[src/rtl/tmr_count_unit.sv]
// Timer count engine: prescaled 8-bit up/down counter feeding the overflow/underflow
// checker, plus sticky ovf/udf status, clear strobe return and timer interrupt.
module tmr_count_unit #(
  parameter int PRESC_W = 4,
  parameter int CNT_W   = 8
) (
  input  logic             checkflow_clk,
  input  logic             checkflow_reset_n,
  input  logic             tcr_en,
  input  logic             tcr_load,
  input  logic             tcr_up_down,
  input  logic [1:0]       tcr_cks,
  input  logic [CNT_W-1:0] tdr,
  input  logic             ovf_pulse,
  input  logic             udf_pulse,
  input  logic [1:0]       tsr_clr,
  input  logic [1:0]       tier,
  output logic [CNT_W-1:0] counter_value,
  output logic [CNT_W-1:0] counter_last_value,
  output logic [1:0]       clear_flag,
  output logic             tsr_ovf,
  output logic             tsr_udf,
  output logic             tmr_int
);

  logic [PRESC_W-1:0] presc;
  logic [PRESC_W-1:0] presc_mask;
  logic               run;
  logic               tick;

  // Low (tcr_cks+1) prescaler bits all ones marks the last clock of a period.
  always_comb begin
    presc_mask = '0;
    for (int i = 0; i < PRESC_W; i++)
      if (i <= int'(tcr_cks)) presc_mask[i] = 1'b1;
  end

  assign run  = tcr_en & ~tcr_load;
  assign tick = run & ((presc & presc_mask) == presc_mask);

  always_ff @(posedge checkflow_clk or negedge checkflow_reset_n) begin
    if (!checkflow_reset_n) begin
      presc              <= '0;
      counter_value      <= '0;
      counter_last_value <= '0;
      clear_flag         <= '0;
      tsr_ovf            <= 1'b0;
      tsr_udf            <= 1'b0;
    end else begin
      presc <= run ? presc + PRESC_W'(1) : '0;
      if (tcr_load)
        counter_value <= tdr;
      else if (tick)
        counter_value <= tcr_up_down ? counter_value - CNT_W'(1) : counter_value + CNT_W'(1);
      counter_last_value <= counter_value;
      clear_flag         <= tsr_clr;
      // A pulse in the same cycle as its clear keeps the flag set.
      tsr_ovf <= ovf_pulse | (tsr_ovf & ~tsr_clr[0]);
      tsr_udf <= udf_pulse | (tsr_udf & ~tsr_clr[1]);
    end
  end

  assign tmr_int = (tsr_ovf & tier[0]) | (tsr_udf & tier[1]);

endmodule

[config.mk]
export PLATFORM = asap7
export DESIGN_NAME = tmr_count_unit
export DESIGN_NICKNAME = d
export VERILOG_FILES = /design/src/rtl/tmr_count_unit.sv
export SDC_FILE = /design/constraint.sdc
export NUM_CORES = 1
export LEC_CHECK = 0
export ABC_CLOCK_PERIOD_IN_PS = 470
export BUFFER_PORTS_ARGS = -buffer_cell BUFx2_ASAP7_75t_R
export CORE_ASPECT_RATIO = 1.5
export CORE_MARGIN = 1.5
export CORE_UTILIZATION = 31
export CORNER = TC
export DETAILED_ROUTE_END_ITERATION = 12
export PLACE_DENSITY_LB_ADDON = 0.3
export SYNTH_ARGS = -nofsm -noshare
export SYNTH_HDL_FRONTEND = slang
export SYNTH_SLANG_ARGS = --single-unit
[constraint.sdc]
# times in ps, capacitances in fF
create_clock -name checkflow_clk -period 470 [get_ports checkflow_clk]
set_clock_uncertainty 15 [all_clocks]
set_input_delay 94 -clock checkflow_clk [delete_from_list [all_inputs] [get_ports checkflow_clk]]
set_output_delay 94 -clock checkflow_clk [all_outputs]
set_load 2 [all_outputs]
[asap7_excerpts/config.mk]
# From asap7/config.mk (excerpt)
# A value set with ?= is a default, which the design's own settings replace.
export DONT_USE_CELLS          = *x1p*_ASAP7* *xp*_ASAP7*
export DONT_USE_CELLS          += SDF* ICG*
export PLACE_DENSITY ?= 0.60
export MIN_ROUTING_LAYER       ?= M2
export MIN_CLK_ROUTING_LAYER   ?= M4
export MAX_ROUTING_LAYER       ?= M7
[asap7_excerpts/tech.lef]
# From asap7/lef/asap7_tech_1x_201209.lef (excerpt)
LAYER M1
  TYPE ROUTING ;
  DIRECTION VERTICAL ;
  PITCH 0.036 ;
  WIDTH 0.018 ;
END M1
LAYER M2
  TYPE ROUTING ;
  DIRECTION HORIZONTAL ;
  WIDTH 0.018 ;
  PITCH 0.045 0.036 ;
END M2
LAYER M3
  TYPE ROUTING ;
  DIRECTION VERTICAL ;
  PITCH 0.036 ;
  WIDTH 0.018 ;
END M3
LAYER M4
  TYPE ROUTING ;
  DIRECTION HORIZONTAL ;
  PITCH 0.048 ;
  WIDTH 0.024 ;
END M4
LAYER M5
  TYPE ROUTING ;
  DIRECTION VERTICAL ;
  PITCH 0.048 ;
  WIDTH 0.024 ;
END M5
LAYER M6
  TYPE ROUTING ;
  DIRECTION HORIZONTAL ;
  PITCH 0.064 ;
  WIDTH 0.032 ;
END M6
LAYER M7
  TYPE ROUTING ;
  DIRECTION VERTICAL ;
  PITCH 0.064 ;
  WIDTH 0.032 ;
  TYPE ROUTING ;
  DIRECTION VERTICAL ;
END M7
# From asap7/lef/asap7sc7p5t_28_R_1x_220121a.lef (excerpt)
SITE asap7sc7p5t
  CLASS CORE ;
  SIZE 0.054 BY 0.270 ;
END asap7sc7p5t
[asap7_excerpts/setRC.tcl]
# From asap7/setRC.tcl (excerpt)
# Resistance in kohm and capacitance in fF, per um of wire. Final timing uses extracted values instead.
set_layer_rc -layer M2 -resistance 4.62311E-02 -capacitance 1.84542E-01
set_layer_rc -layer M3 -resistance 3.63251E-02 -capacitance 1.53955E-01
set_layer_rc -layer M4 -resistance 2.03083E-02 -capacitance 1.89434E-01
set_layer_rc -layer M5 -resistance 1.93005E-02 -capacitance 1.71593E-01
set_layer_rc -layer M6 -resistance 1.18619E-02 -capacitance 1.76146E-01
set_layer_rc -layer M7 -resistance 1.25311E-02 -capacitance 1.47030E-01
set_wire_rc -signal -resistance 3.23151E-02 -capacitance 1.73323E-01
set_wire_rc -clock -resistance 5.13971E-02 -capacitance 1.44549E-01
[asap7_excerpts/cells.lib]
/* Excerpt of the cell library that the flow read, with its values unchanged. Cells: for some kinds
   of gate, the type with the most total area after synthesis of the first run. Some cells of the
   worst setup path after synthesis of the first run are included. Delay tables are given for some
   arcs of that path. All files have the units and conditions of the first. Other cells, attributes
   and tables are omitted. */
/* asap7/lib/NLDM/asap7sc7p5t_AO_RVT_TT_nldm_211120.lib.gz */
library (asap7sc7p5t_AO_RVT_TT_nldm_211120) {
  delay_model : table_lookup;
  capacitive_load_unit (1,ff);
  leakage_power_unit : "1pW";
  time_unit : "1ps";
  voltage_unit : "1V";
  nom_temperature : 25;
  nom_voltage : 0.7;
  operating_conditions (PVT_0P7V_25C) {
    process : 1;
    temperature : 25;
    voltage : 0.7;
  }
  cell (AO21x1_ASAP7_75t_R) {
    area : 0.08748;
    leakage_power () {
      value : 121.333;
    }
    pin (Y) {
      direction : output;
      function : "(A1 * A2) + (B)";
    }
    pin (A1) {
      direction : input;
      capacitance : 0.556025;
    }
    pin (A2) {
      direction : input;
      capacitance : 0.57002;
    }
    pin (B) {
      direction : input;
      capacitance : 0.570737;
    }
  }
}
/* asap7/lib/NLDM/asap7sc7p5t_INVBUF_RVT_TT_nldm_220122.lib.gz */
library (asap7sc7p5t_INVBUF_RVT_TT_nldm_211120) {
  cell (INVx1_ASAP7_75t_R) {
    area : 0.04374;
    leakage_power () {
      value : 51.1588;
    }
    pin (Y) {
      direction : output;
      function : "!A";
    }
    pin (A) {
      direction : input;
      capacitance : 0.619928;
    }
  }
}
/* asap7/lib/NLDM/asap7sc7p5t_OA_RVT_TT_nldm_211120.lib.gz */
library (asap7sc7p5t_OA_RVT_TT_nldm_211120) {
  lu_table_template (delay_template_7x7_x1) {
    variable_1 : input_net_transition;
    variable_2 : total_output_net_capacitance;
  }
  cell (OA211x2_ASAP7_75t_R) {
    area : 0.11664;
    pin (Y) {
      direction : output;
      function : "(A1 * B * C) + (A2 * B * C)";
      timing () {
        related_pin : "A2";
        timing_sense : positive_unate;
        timing_type : combinational;
        cell_rise (delay_template_7x7_x1) {
          index_1 ("5, 10, 20, 40, 80, 160, 320");
          index_2 ("1.44, 2.88, 5.76, 11.52, 23.04, 46.08, 92.16");
          values ( \
            "25.6202, 29.7488, 36.6536, 48.8495, 71.9812, 117.597, 208.579", \
            "26.9436, 31.0814, 37.9788, 50.1807, 73.312, 118.939, 209.918", \
            "29.9906, 34.1595, 41.0495, 53.2659, 76.3967, 122.02, 213", \
            "35.6082, 39.7212, 46.6285, 58.8418, 81.9002, 127.527, 218.516", \
            "43.3734, 47.622, 54.6366, 67.0652, 90.2958, 135.911, 226.918", \
            "53.8112, 58.2052, 65.3006, 77.6609, 101.165, 146.851, 237.911", \
            "66.3498, 71.3217, 78.7288, 91.3359, 114.407, 160.049, 251.19" \
          );
        }
      }
    }
    pin (A1) {
      direction : input;
      capacitance : 0.488092;
    }
    pin (A2) {
      direction : input;
      capacitance : 0.516908;
    }
    pin (B) {
      direction : input;
      capacitance : 0.393812;
    }
    pin (C) {
      direction : input;
      capacitance : 0.404454;
    }
  }
}
/* asap7/lib/NLDM/asap7sc7p5t_SEQ_RVT_TT_nldm_220123.lib */
library (asap7sc7p5t_SEQ_RVT_TT_nldm_220123) {
  cell (DFFASRHQNx1_ASAP7_75t_R) {
    area : 0.37908;
    leakage_power () {
      value : 288.555;
    }
    pin (QN) {
      direction : output;
      function : "IQN";
    }
    pin (CLK) {
      direction : input;
      capacitance : 0.462899;
    }
    pin (D) {
      direction : input;
      capacitance : 0.561679;
    }
    pin (RESETN) {
      direction : input;
      capacitance : 0.73979;
    }
    pin (SETN) {
      direction : input;
      capacitance : 1.07945;
    }
    ff (IQN,IQNN) {
      clear : "!SETN";
      clocked_on : "CLK";
      next_state : "!D";
      preset : "!RESETN";
    }
  }
}
/* asap7/lib/NLDM/asap7sc7p5t_SIMPLE_RVT_TT_nldm_211120.lib.gz */
library (asap7sc7p5t_SIMPLE_RVT_TT_nldm_211120) {
  lu_table_template (delay_template_7x7_x1) {
    variable_1 : input_net_transition;
    variable_2 : total_output_net_capacitance;
  }
  cell (AND2x2_ASAP7_75t_R) {
    area : 0.08748;
    leakage_power () {
      value : 149.786;
    }
    pin (Y) {
      direction : output;
      function : "(A * B)";
    }
    pin (A) {
      direction : input;
      capacitance : 0.483326;
    }
    pin (B) {
      direction : input;
      capacitance : 0.526322;
    }
  }
  cell (OR4x1_ASAP7_75t_R) {
    area : 0.10206;
    pin (Y) {
      direction : output;
      function : "(A) + (B) + (C) + (D)";
      timing () {
        related_pin : "D";
        timing_sense : positive_unate;
        timing_type : combinational;
        cell_fall (delay_template_7x7_x1) {
          index_1 ("5, 10, 20, 40, 80, 160, 320");
          index_2 ("0.72, 1.44, 2.88, 5.76, 11.52, 23.04, 46.08");
          values ( \
            "36.674, 40.7448, 47.3437, 58.3922, 78.1093, 115.792, 190.54", \
            "37.6846, 41.7428, 48.3407, 59.393, 79.099, 116.809, 191.546", \
            "39.549, 43.6281, 50.2253, 61.2706, 80.98, 118.685, 193.412", \
            "42.9612, 47.0284, 53.5922, 64.6341, 84.3385, 122.039, 196.768", \
            "47.8582, 52.0525, 58.8766, 70.0989, 89.9795, 127.712, 202.461", \
            "54.7942, 59.236, 66.3184, 77.8726, 98.0583, 136.125, 210.858", \
            "65.7483, 70.5089, 78.165, 90.1969, 110.737, 148.931, 224.166" \
          );
        }
      }
    }
    pin (A) {
      direction : input;
      capacitance : 0.596175;
    }
    pin (B) {
      direction : input;
      capacitance : 0.551855;
    }
    pin (C) {
      direction : input;
      capacitance : 0.547777;
    }
    pin (D) {
      direction : input;
      capacitance : 0.567232;
    }
  }
  cell (XNOR2x1_ASAP7_75t_R) {
    area : 0.17496;
    leakage_power () {
      value : 232.348;
    }
    pin (Y) {
      direction : output;
      function : "(A * B) + (!A * !B)";
    }
    pin (A) {
      direction : input;
      capacitance : 1.51956;
    }
    pin (B) {
      direction : input;
      capacitance : 1.51635;
    }
  }
}
# ---- Use of the excerpt's cells after synthesis of the first run
# lib_cell n area_um2
set synth_cells_by_type {}
lappend synth_cells_by_type {DFFASRHQNx1 24 9.098}
lappend synth_cells_by_type {INVx1 25 1.094}
lappend synth_cells_by_type {AO21x1 10 0.875}
lappend synth_cells_by_type {AND2x2 8 0.700}
lappend synth_cells_by_type {XNOR2x1 3 0.525}
lappend synth_cells_by_type {OA211x2 4 0.467}
lappend synth_cells_by_type {OR4x1 3 0.306}
lappend synth_cells_by_type {{other types (23)} 43 4.782}
lappend synth_cells_by_type {{all cells} 120 17.846}

# ---- Cell delays on the worst setup path before layout of the first run
# No wires, ideal clock.
dict set report synth_path_start {
  path_kind {reg2reg}
  launch_clk_at_ps 0.0
}
# lib_cell arc edges in_slew_ps fanout load_cap_fF cell_delay_ps t_out_ps
set synth_path_arcs {}
lappend synth_path_arcs {DFFASRHQNx1 CLK->QN rise->fall 0.0 7 4.46 72.9 72.9}
lappend synth_path_arcs {INVx1 A->Y fall->rise 48.2 4 4.65 38.1 110.9}
lappend synth_path_arcs {FAx1 CI->CON rise->fall 49.7 3 1.96 35.2 146.1}
lappend synth_path_arcs {OR4x1 D->Y fall->fall 44.9 2 1.85 49.6 195.7}
lappend synth_path_arcs {NOR3x1 C->Y fall->rise 22.3 1 0.52 15.3 210.9}
lappend synth_path_arcs {OA211x2 A2->Y rise->rise 21.9 1 1.51 30.7 241.7}
lappend synth_path_arcs {XNOR2x1 B->Y rise->rise 14.6 1 0.57 21.2 262.8}
lappend synth_path_arcs {AO21x1 A2->Y rise->rise 21.1 1 0.56 20.7 283.5}
dict set report synth_path_end {
  t_arrival_ps 283.5
  required_ps 436.0
  setup_slack_ps 152.4
}

==> results of run 1 <==
## where the power goes
part | internal [mW] | switching [mW]
Clock | 0.0138 | 0.0178
Sequential | 0.0506 | 0.00458
Combinational | 0.0130 | 0.0152
Total | 0.0774 | 0.0376
## worst reg2reg max path: stages (launching register included)
cell and delay, ps:
DFFASRHQNx1 90, INVx1 36, FAx1 38, OR4x1 51, NOR3x1 16, OA211x2 32, XNOR2x1 22, AO21x1 21
## stage by stage
| step | util [%] | worst slack, ps |
|---|---|---|
| after global placement | 42.50 | 130.4 |
| after CTS | 43.22 | 135.1 |
| final | 43.22 | 133.5 |
| after detailed placement | 42.50 | 127.9 |
| after floorplan | - | 152.4 |
| after global routing | 43.22 | 123.1 |
## cell type report
class / instances / area, sq um / area share, %
repair buffers: 41 / 2.989 / 12.61
well taps: 66 / 1.925 / 8.118
tie cells: 24 / 1.050 / 4.428
clock buffers: 4 / 0.3937 / 1.661
flip-flops and latches: 24 / 9.098 / 38.38
inverters: 26 / 1.152 / 4.859
multi-input cells: 65 / 7.100 / 29.95
## routing by layer
layer | wire length [microns] | vias up
M1 | - | 494
M2 | 125 | 716
M3 | 195 | 68
M4 | 30 | 21
M5 | 17 | 0
M6 | 0 | 0
M7 | 0 | -
## synth_stat cells
cell / count / area, sq um
TIEHIx1: 1 / 0.04374
AOI21x1: 1 / 0.1166
INVx2: 1 / 0.05832
AND4x2: 1 / 0.1166
BUFx3: 1 / 0.08748
OR3x1: 2 / 0.1750
AO21x2: 2 / 0.2041
AO22x1: 1 / 0.1312
AO32x1: 2 / 0.2333
BUFx2: 1 / 0.07290
NOR3x1: 1 / 0.1604
OAI21x1: 4 / 0.4666
XNOR2x2: 2 / 0.3208
XNOR2x1: 3 / 0.5249
AND2x2: 8 / 0.6998
OA222x2: 1 / 0.1750
FAx1: 1 / 0.2041
AND3x1: 5 / 0.4374
NAND2x1: 3 / 0.2624
OR4x1: 3 / 0.3062
AND5x1: 1 / 0.1166
AND4x1: 4 / 0.4082
INVx1: 25 / 1.094
BUFx6f: 2 / 0.2916
NOR2x1: 3 / 0.2624
XOR2x2: 2 / 0.3208
OR5x1: 1 / 0.1166
OA211x2: 4 / 0.4666
DFFASRHQNx1: 24 / 9.098
AO21x1: 10 / 0.8748
## cells by family after synthesis
logic type,synth area share [%]
and+or+nand+nor,17.16
buffers and inverters,8.987
AOI/OAI and AO/OA,14.95
DFF,50.98
xor gates and xnor gates,6.536
adders and majority gates,1.144
other,0.2451
## flip-flops by register name, indices dropped and copies added, names as in the netlist
signal              count
tsr_ovf                 1
counter_value           8
clear_flag              2
presc                   4
tsr_udf                 1
counter_last_value      8
## path summary, 6_finish.rpt
kind | slack (ps) | cells past startpoint | startpoint | to
min in group asynchronous | 38 | 1 | checkflow_reset_n | clear_flag[1]
worst min register to register | 44 | 1 | counter_value[7] | counter_last_value[7]
worst min-delay path | 24 | 1 | tsr_clr[1] | clear_flag[1]
worst max-delay path | 134 | 7 | counter_value[1] | counter_value[6]
max in group asynchronous | 375 | 1 | checkflow_reset_n | presc[2]
worst max register to register | 134 | 7 | counter_value[1] | counter_value[6]
==> results.sh, run 1 <==
export IMPL_crit_family="flip-flops"
export IMPL_m4_usage_pct=1.558
export IMPL_die_y_microns=12.29
export IMPL_drt_total_wl_microns=369
export IMPL_crit_type="register to register"
export IMPL_h_tree_depth=1
export IMPL_clkTransAtPathRegs_ps=40
export IMPL_grt_max_degree=25
export IMPL_cts_setup_buffers=0
export IMPL_nets=207
export IMPL_start_util_pct=32.54
export IMPL_die_area_sq_um=113.0
export IMPL_cp_start_kind="register"
export IMPL_ant_nets=0
export IMPL_synth_seq_area_share_pct=50.98
export IMPL_ir_drop_mv=1.032
export IMPL_dp_cells=246
export IMPL_power_density_nw_per_um2=4850
export IMPL_grtUsagem2_pct=7.889
export IMPL_path_cells="INVx1 > FAx1 > OR4x1 > NOR3x1 > OA211x2 > XNOR2x1 > AO21x1"
export IMPL_die_w_microns=9.195
export IMPL_finalInstanceArea_sq_um=23.71
export IMPL_syn_to_final_growth_pct=32.84
export IMPL_hp_class="input port to register"
export IMPL_layout_drive_gt1_share_pct=35.87
export IMPL_rsz0062_at_grt="false"
export IMPL_path_buf_inv=1
export IMPL_via_per_inst=5.196
export IMPL_tightest_slew_ps=105.6
export IMPL_slowest_stage="DFFASRHQNx1"
export IMPL_antenna_cells=0
export IMPL_portBuffers=41
export IMPL_grt_use_total_pct=4.133
export IMPL_first_pass_iters=2
export IMPL_cts_buffer_depth=2
export IMPL_vias=1299
export IMPL_cp_arrival_ps=355
export IMPL_cap_violations=0
export IMPL_fin_cells=250
export IMPL_core_area_sq_um=54.85
export IMPL_final_cell_mix="BUFx2, INVx1, DFFASRHQNx1, TIEHIx1, AO21x1"
export IMPL_grt_pass1_vias=1287
export IMPL_first_iter_violations=25
export IMPL_fmax_mhz=2972
export IMPL_cts_sinks=24
export IMPL_synth_seq_cells=24
export IMPL_syn_avg_cell_area_sq_um=0.1487
export IMPL_use_m3_pct=8.981
export IMPL_dpl_cell_area_sq_um=23.31
export IMPL_wl_per_cell_microns=1.476
export IMPL_layout_commonest_cell="BUFx2"
export IMPL_worstPathMaxFanout=7
export IMPL_busiest_layer="M3"
export IMPL_clock_root_buffer="BUFx2"
export IMPL_endpoint_kind="register"
export IMPL_cts_resized=0
export IMPL_route_detailed_drc=0
export IMPL_insertion_delay_ps=49
export IMPL_cts_tree="built"
export IMPL_cts_hold_buf=0
export IMPL_syn_inst=120
export IMPL_place_gp_congestion=0.5137
export IMPL_cts_made_buffers=3
export IMPL_p_leak_nw=13.91
export IMPL_period_share_pct=71.59
export IMPL_fin_crit_ps=336.5
export IMPL_num_rows=33
export IMPL_status="finished, final reports clean"
export IMPL_synth_distinct_cells=30
export IMPL_hold_viol=0
export IMPL_syn_area_sq_um=17.85
export IMPL_ys_warn_count=1
export IMPL_io_pin_count=42
export IMPL_grt_pass1_wl_microns=612
export IMPL_grt_ovfl_total=0
export IMPL_fillers=286
export IMPL_totalPowerFinal_uw=115.0
export IMPL_critPathRequiredTime_ps=489
export IMPL_slew_violations=0
export IMPL_holdWs_ps=24.16
export IMPL_setup_viol=0
export IMPL_max_stage_delay_ps=90
export IMPL_slew_headroom_pct=67.00
export IMPL_fin_tns_setup_ps=0
export IMPL_hpwl_microns=294.8
Power figures use the tool's default switching activity.
==> inputs of run 2 (changes only) <==
- ABC_CLOCK_PERIOD_IN_PS: 470 -> 283
- clock period: 470 -> 283 ps (I/O delays scaled with it)
==> run 2 against run 1 <==
  * Register-to-register slack got worse by 130 ps
  * Final area increased by 6.2%
  * Worst hold slack got worse by 23 ps
  * Maximum frequency increased by 20%
  * Sequential share of layout area decreased by 2.2 points
  * Worst setup slack got worse by 130 ps
  * Non-clock buffer count increased by 18
  * Sequential power increased by 62%
  * Cell count increased by 6.8%
  * Clock power increased by 27%
  * Routed wire length increased by 1.6%
==> results.sh, run 2 (synthesis gave the netlist of run 1 again) <==
export IMPL_die_y_microns=12.29
export IMPL_combPwrFrac_pct=30.9
export IMPL_cp_start_kind="register"
export IMPL_grt_pass1_wl_microns=596
export IMPL_grt_max_degree=25
export IMPL_cts_buffer_depth=2
export IMPL_route_detailed_drc=0
export IMPL_grt_pass1_vias=1300
export IMPL_final_cell_mix="BUFx2, DFFASRHQNx1, TIEHIx1"
export IMPL_wl_per_cell_microns=1.404
export IMPL_slew_violations=0
export IMPL_syn_to_final_growth_pct=41.01
export IMPL_drt_total_wl_microns=375
export IMPL_insertion_delay_ps=49
export IMPL_worstPathMaxFanout=3
export IMPL_start_util_pct=32.54
export IMPL_hp_class="input port to asynchronous set/reset pin"
export IMPL_clkPwrFrac_pct=21.3
export IMPL_netSwitchingPower_uw=63.30
export IMPL_holdWs_ps=0.7058
export IMPL_fin_ws_ps=3.117
export IMPL_via_per_inst=4.996
export IMPL_wirelength_m2_microns=128
export IMPL_fillers=297
export IMPL_clkTransAtPathRegs_ps=38
export IMPL_pre_cts_ws_ps=5.935
export IMPL_h_tree_depth=1
export IMPL_p_seq_share_pct=47.8
export IMPL_cts_made_buffers=3
export IMPL_period_share_pct=98.90
export IMPL_power_density_nw_per_um2=7426
export IMPL_setup_viol=0
export IMPL_layout_commonest_cell="BUFx2"
export IMPL_cp_arrival_ps=299
export IMPL_slew_headroom_pct=65.08
export IMPL_crit_type="register to register"
export IMPL_cts_resized=0
export IMPL_ant_nets=0
export IMPL_p_sw_share_pct=33.88
export IMPL_dr_max_layer_used="M5"
export IMPL_ir_drop_mv=1.884
export IMPL_first_pass_iters=3
export IMPL_core_area_sq_um=54.85
export IMPL_layout_drive_gt1_share_pct=42.29
export IMPL_nets=225
export IMPL_clock_root_buffer="BUFx2"
export IMPL_p_int_uw=123.5
export IMPL_critPathRequiredTime_ps=302
export IMPL_cap_violations=0
export IMPL_hold_viol=0
export IMPL_endpoint_kind="register"
export IMPL_cts_tree="built"
export IMPL_fin_crit_ps=279.9
export IMPL_path_cells="INVx2 > FAx1 > AND4x1 > AND3x1 > OA211x2 > XNOR2x1 > AO21x1"
export IMPL_dr_wl_m3_microns=187
export IMPL_first_iter_violations=34
export IMPL_status="finished, final reports clean"
export IMPL_antenna_cells=0
export IMPL_wl_m4_microns=37
export IMPL_max_stage_delay_ps=69
export IMPL_rsz0062_at_grt="true"
export IMPL_die_area_sq_um=113.0
export IMPL_top_regs="counter_last_value: 8 flops, counter_value: 8 flops, presc: 4 flops"
export IMPL_portBuffers=41
export IMPL_p_leak_nw=15.93
export IMPL_hpwl_microns=304.3
export IMPL_cts_sinks=24
export IMPL_place_gp_congestion=0.5068
export IMPL_multi_input_area_sq_um=7.100
export IMPL_slowest_stage="DFFASRHQNx1"
export IMPL_io_pin_count=42
export IMPL_fmax_mhz=3573
export IMPL_num_rows=33
export IMPL_grt_ovfl_total=0
export IMPL_tightest_slew_ps=111.7
export IMPL_vias=1334
export IMPL_die_w_microns=9.195
export IMPL_seq_area_sq_um=9.098
export IMPL_grt_use_total_pct=4.060
==> run 2: path summary, 6_finish.rpt <==
check	start	endpoint	slack [ps]	cells past startpoint
setup / recovery	counter_value[1]	counter_value[6]	3	7
hold / removal	checkflow_reset_n	counter_last_value[2]	0.7	1
setup reg to reg	counter_value[1]	counter_value[6]	3	7
hold reg to reg	counter_value[7]	counter_last_value[7]	45	1
max in group asynchronous	checkflow_reset_n	presc[0]	221	1
min in group checkflow_clk	tcr_en	presc[1]	3	2
==> run 2: repair_timing <==
item                                    CTS  global route
setup buffers                             0             4
hold endpoints to repair                  2             0
endpoints found under the setup margin    0             3
hold buffers                              2             0
==> run 2: routing by layer <==
layer,vias up,GRT usage [%]
M1,527,-
M2,710,7.782
M3,75,8.708
M4,22,1.487
M5,0,1.770
M6,0,0
M7,-,0
==> run 2: final cells by class <==
cell class	instances	share of cell area [%]
sequential	24	36.15
multi-input combinational	65	28.22
timing repair buffer	59	18.25
tap	66	7.648
inverter	26	4.693
tie	24	4.171
clock buffer	3	0.8691
==> run 2: worst max-delay path: cells and delay by family, from the launching register on <==
family | cells | cell delay [ps]
simple gates | 2 | 64
flops | 1 | 69
xor+xnor | 1 | 22
compound gates | 2 | 47
fa+ha+maj | 1 | 34
buf+inv | 1 | 15
==> run 2: power by group through the flow <==
stage          clock, mW  combinational, mW  sequential [mW]
6_report          0.0399             0.0577           0.0893
5_1_grt           0.0431             0.0610           0.0899
4_1_cts           0.0413             0.0567           0.0895
3_5_place_dp           0             0.0561           0.0922
3_3_place_gp           0             0.0557           0.0921
2_1_floorplan          0             0.0312           0.0929
==> run 2: per-stage QoR <==
stage | TNS [ps] | utilization [%] | std cells | total power [mW] | cell area (sq um)
3_3_place_gp | 0 | 44.58 | 258 | 0.1478 | 24.45
3_5_place_dp | 0 | 44.58 | 258 | 0.1483 | 24.45
5_1_grt | -5.279 | 45.88 | 267 | 0.1939 | 25.17
4_1_cts | 0 | 45.24 | 263 | 0.1874 | 24.82
2_1_floorplan | -32.43 | - | 143 | 0.1242 | 18.88
6_report | 0 | 45.88 | 267 | 0.1869 | 25.17
==> inputs of run 3 (changes only) <==
--- a/config.mk
+++ b/config.mk
@@ -11,4 +11,5 @@
 export CORE_MARGIN = 1.5
-export CORE_UTILIZATION = 31
+export CORE_UTILIZATION = 47
 export CORNER = TC
+export CTS_BUF_LIST = BUFx8_ASAP7_75t_R BUFx16f_ASAP7_75t_R
 export DETAILED_ROUTE_END_ITERATION = 12
==> constraint.sdc (replaced) <==
# times in ps, capacitances in fF
create_clock -name checkflow_clk -period 283 [get_ports checkflow_clk]
set_clock_uncertainty 15 [all_clocks]
set_input_delay 84.9 -clock checkflow_clk [delete_from_list [all_inputs] [get_ports checkflow_clk]]
set_output_delay 84.9 -clock checkflow_clk [all_outputs]
set_load 2 [all_outputs]
==> run 3 against run 2 <==
  * Worst hold slack better by 26 ps
  * Clock power rose by 96%
  * Register-to-register slack about the same
  * Non-clock buffer count decreased by 2
  * Worst setup slack better by 0.93 ps
  * Sequential share of layout area is 0.15 points lower
  * Largest power group unchanged
  * Highest routed layer unchanged
==> results.sh, run 3 (synthesis gave the netlist of run 1 again) <==
export IMPL_holdWs_ps=26.74
export IMPL_reg2reg_from="counter_value[1]"
export IMPL_setup_viol=0
export IMPL_first_iter_violations=29
export IMPL_cts_hold_buf=0
export IMPL_num_rows=27
export IMPL_layout_drive_gt1_share_pct=42.00
export IMPL_ant_nets=0
export IMPL_worstHoldStart="tsr_clr[0]"
export IMPL_first_pass_iters=3
export IMPL_cap_violations=0
export IMPL_syn_to_final_growth_pct=41.58
export IMPL_grt_pass1_vias=1376
export IMPL_cp_start_kind="register"
export IMPL_portBuffers=41
export IMPL_slew_headroom_pct=67.85
export IMPL_top_regs="counter_last_value: 8 flops, counter_value: 8 flops, presc: 4 flops"
export IMPL_hold_end="clear_flag[0]"
export IMPL_grt_ovfl_total=0
export IMPL_power_density_nw_per_um2=8976
export IMPL_cts_sinks=24
export IMPL_fmax_mhz=3585
export IMPL_clock_root_buffer="BUFx8"
export IMPL_hp_class="input port to register"
export IMPL_dpl_cell_area_sq_um=24.39
export IMPL_hold_depth=1
export IMPL_hpwl_microns=324.3
export IMPL_p_int_uw=161.3
export IMPL_grt_use_total_pct=5.549
export IMPL_cts_made_buffers=3
export IMPL_dr_max_layer_used="M5"
export IMPL_p_sw_share_pct=28.88
export IMPL_p_seq_share_pct=39.4
export IMPL_dr_wl_m3_microns=213
export IMPL_antenna_cells=0
export IMPL_fin_ws_ps=4.042
export IMPL_wirelength_m2_microns=112
export IMPL_r2r_end="counter_value[6]"
export IMPL_wl_m4_microns=30
export IMPL_critPathRequiredTime_ps=298
export IMPL_endpoint_kind="register"
export IMPL_cts_buffer_depth=2
export IMPL_combPwrFrac_pct=26.1
export IMPL_clkTransAtPathRegs_ps=16
export IMPL_die_area_sq_um=84.70
export IMPL_clkPwrFrac_pct=34.5
export IMPL_io_pin_count=42
export IMPL_reg2reg_depth=7
export IMPL_rsz0062_at_grt="true"
export IMPL_via_per_inst=5.508
export IMPL_vias=1399
export IMPL_nets=223
export IMPL_grt_pass1_wl_microns=615
export IMPL_route_detailed_drc=0
export IMPL_final_cell_mix="BUFx2, DFFASRHQNx1, TIEHIx1"
export IMPL_layout_commonest_cell="BUFx2"
export IMPL_netSwitchingPower_uw=65.50
export IMPL_r2r_setup_slack_ps=4
export IMPL_fin_crit_ps=279.0
export IMPL_pre_cts_ws_ps=-20.72
export IMPL_worstPathMaxFanout=3
export IMPL_wl_per_cell_microns=1.512
export IMPL_die_y_microns=10.55
export IMPL_place_gp_congestion=0.5201
export IMPL_p_leak_nw=16.75
export IMPL_final_core_util_pct=69.77
export IMPL_h_tree_depth=1
export IMPL_crit_type="register to register"
export IMPL_period_share_pct=98.57
export IMPL_grt_max_degree=25
export IMPL_ir_drop_mv=4.627
export IMPL_core_area_sq_um=36.22
export IMPL_hold_viol=0
export IMPL_die_w_microns=8.031
export IMPL_cts_tree="built"
export IMPL_start_util_pct=49.28
export IMPL_tightest_slew_ps=102.9
export IMPL_fillers=205
export IMPL_insertion_delay_ps=45
export IMPL_cts_resized=0
export IMPL_finalInstanceArea_sq_um=25.27
export IMPL_slew_violations=0
export IMPL_status="finished, final reports clean"
export IMPL_cp_arrival_ps=294
export IMPL_drt_total_wl_microns=384
[run 3: changes by cell type in the layout (fill, tap and decap cells not counted)]
| cell | change |
|---|---|
| BUFx2 | -5 |
| BUFx8 | +4 |
| BUFx3 | -2 |
| BUFx6f | +2 |
[run 3: metrics by stage]
| step | std cells | total power, mW | TNS (ps) |
|---|---|---|---|
| floorplan | 143 | 0.1242 | -32.43 |
| global placement | 248 | 0.1482 | -63.50 |
| detailed placement | 248 | 0.1493 | -71.49 |
| CTS | 253 | 0.2274 | 0 |
| global route | 254 | 0.2331 | -2.702 |
| finish | 254 | 0.2268 | 0 |
[run 3: worst max-delay path, stage by stage, from the launching register on]
cell	delay [ps]
DFFASRHQNx1	66
INVx2	18
FAx1	28
OR4x1	49
NOR3x1	15
OA211x2	30
XNOR2x1	21
AO21x1	20
[run 3: how the worst max path moves through the flow]
stage	start	cells after the start	to
CTS	counter_value[3]	2	counter_value[3]
finish	counter_value[1]	7	counter_value[6]
detailed placement	tcr_up_down	7	counter_value[6]
global placement	tcr_up_down	7	counter_value[6]
global route	counter_value[0]	7	counter_value[6]
floorplan	counter_value[1]	7	counter_value[6]
[run 3: power by group through the flow]
stage | sequential (mW) | clock [mW] | combinational (mW)
2_1_floorplan | 0.0929 | 0 | 0.0312
3_3_place_gp | 0.0919 | 0 | 0.0562
3_5_place_dp | 0.0922 | 0 | 0.0571
4_1_cts | 0.0899 | 0.0791 | 0.0584
5_1_grt | 0.0898 | 0.0813 | 0.0619
6_report | 0.0894 | 0.0783 | 0.0591
[run 3: cell type report]
| class | count | area, sq um | share of cell area [%] |
|---|---|---|---|
| Sequential cell | 24 | 9.098 | 36.01 |
| Timing Repair Buffer | 57 | 4.564 | 18.06 |
| Multi-Input combinational cell | 65 | 7.100 | 28.10 |
| Tie cell | 24 | 1.050 | 4.155 |
| Inverter | 26 | 1.181 | 4.674 |
| Clock buffer | 4 | 0.6998 | 2.770 |
| Tap cell | 54 | 1.575 | 6.232 |
[run 3: timing repair]
| action | in CTS | in global routing |
|---|---|---|
| pin swaps | 0 | 1 |
| endpoints found under the setup margin | 1 | 2 |
| setup buffers | 1 | 1 |
[run 3: per-layer routing]
metal | track usage (%) | vias to the layer above
M4 | 1.371 | 32
M6 | 0 | 0
M3 | 13.23 | 103
M2 | 9.316 | 739
M7 | 0 | -
M5 | 2.705 | 0
M1 | - | 525
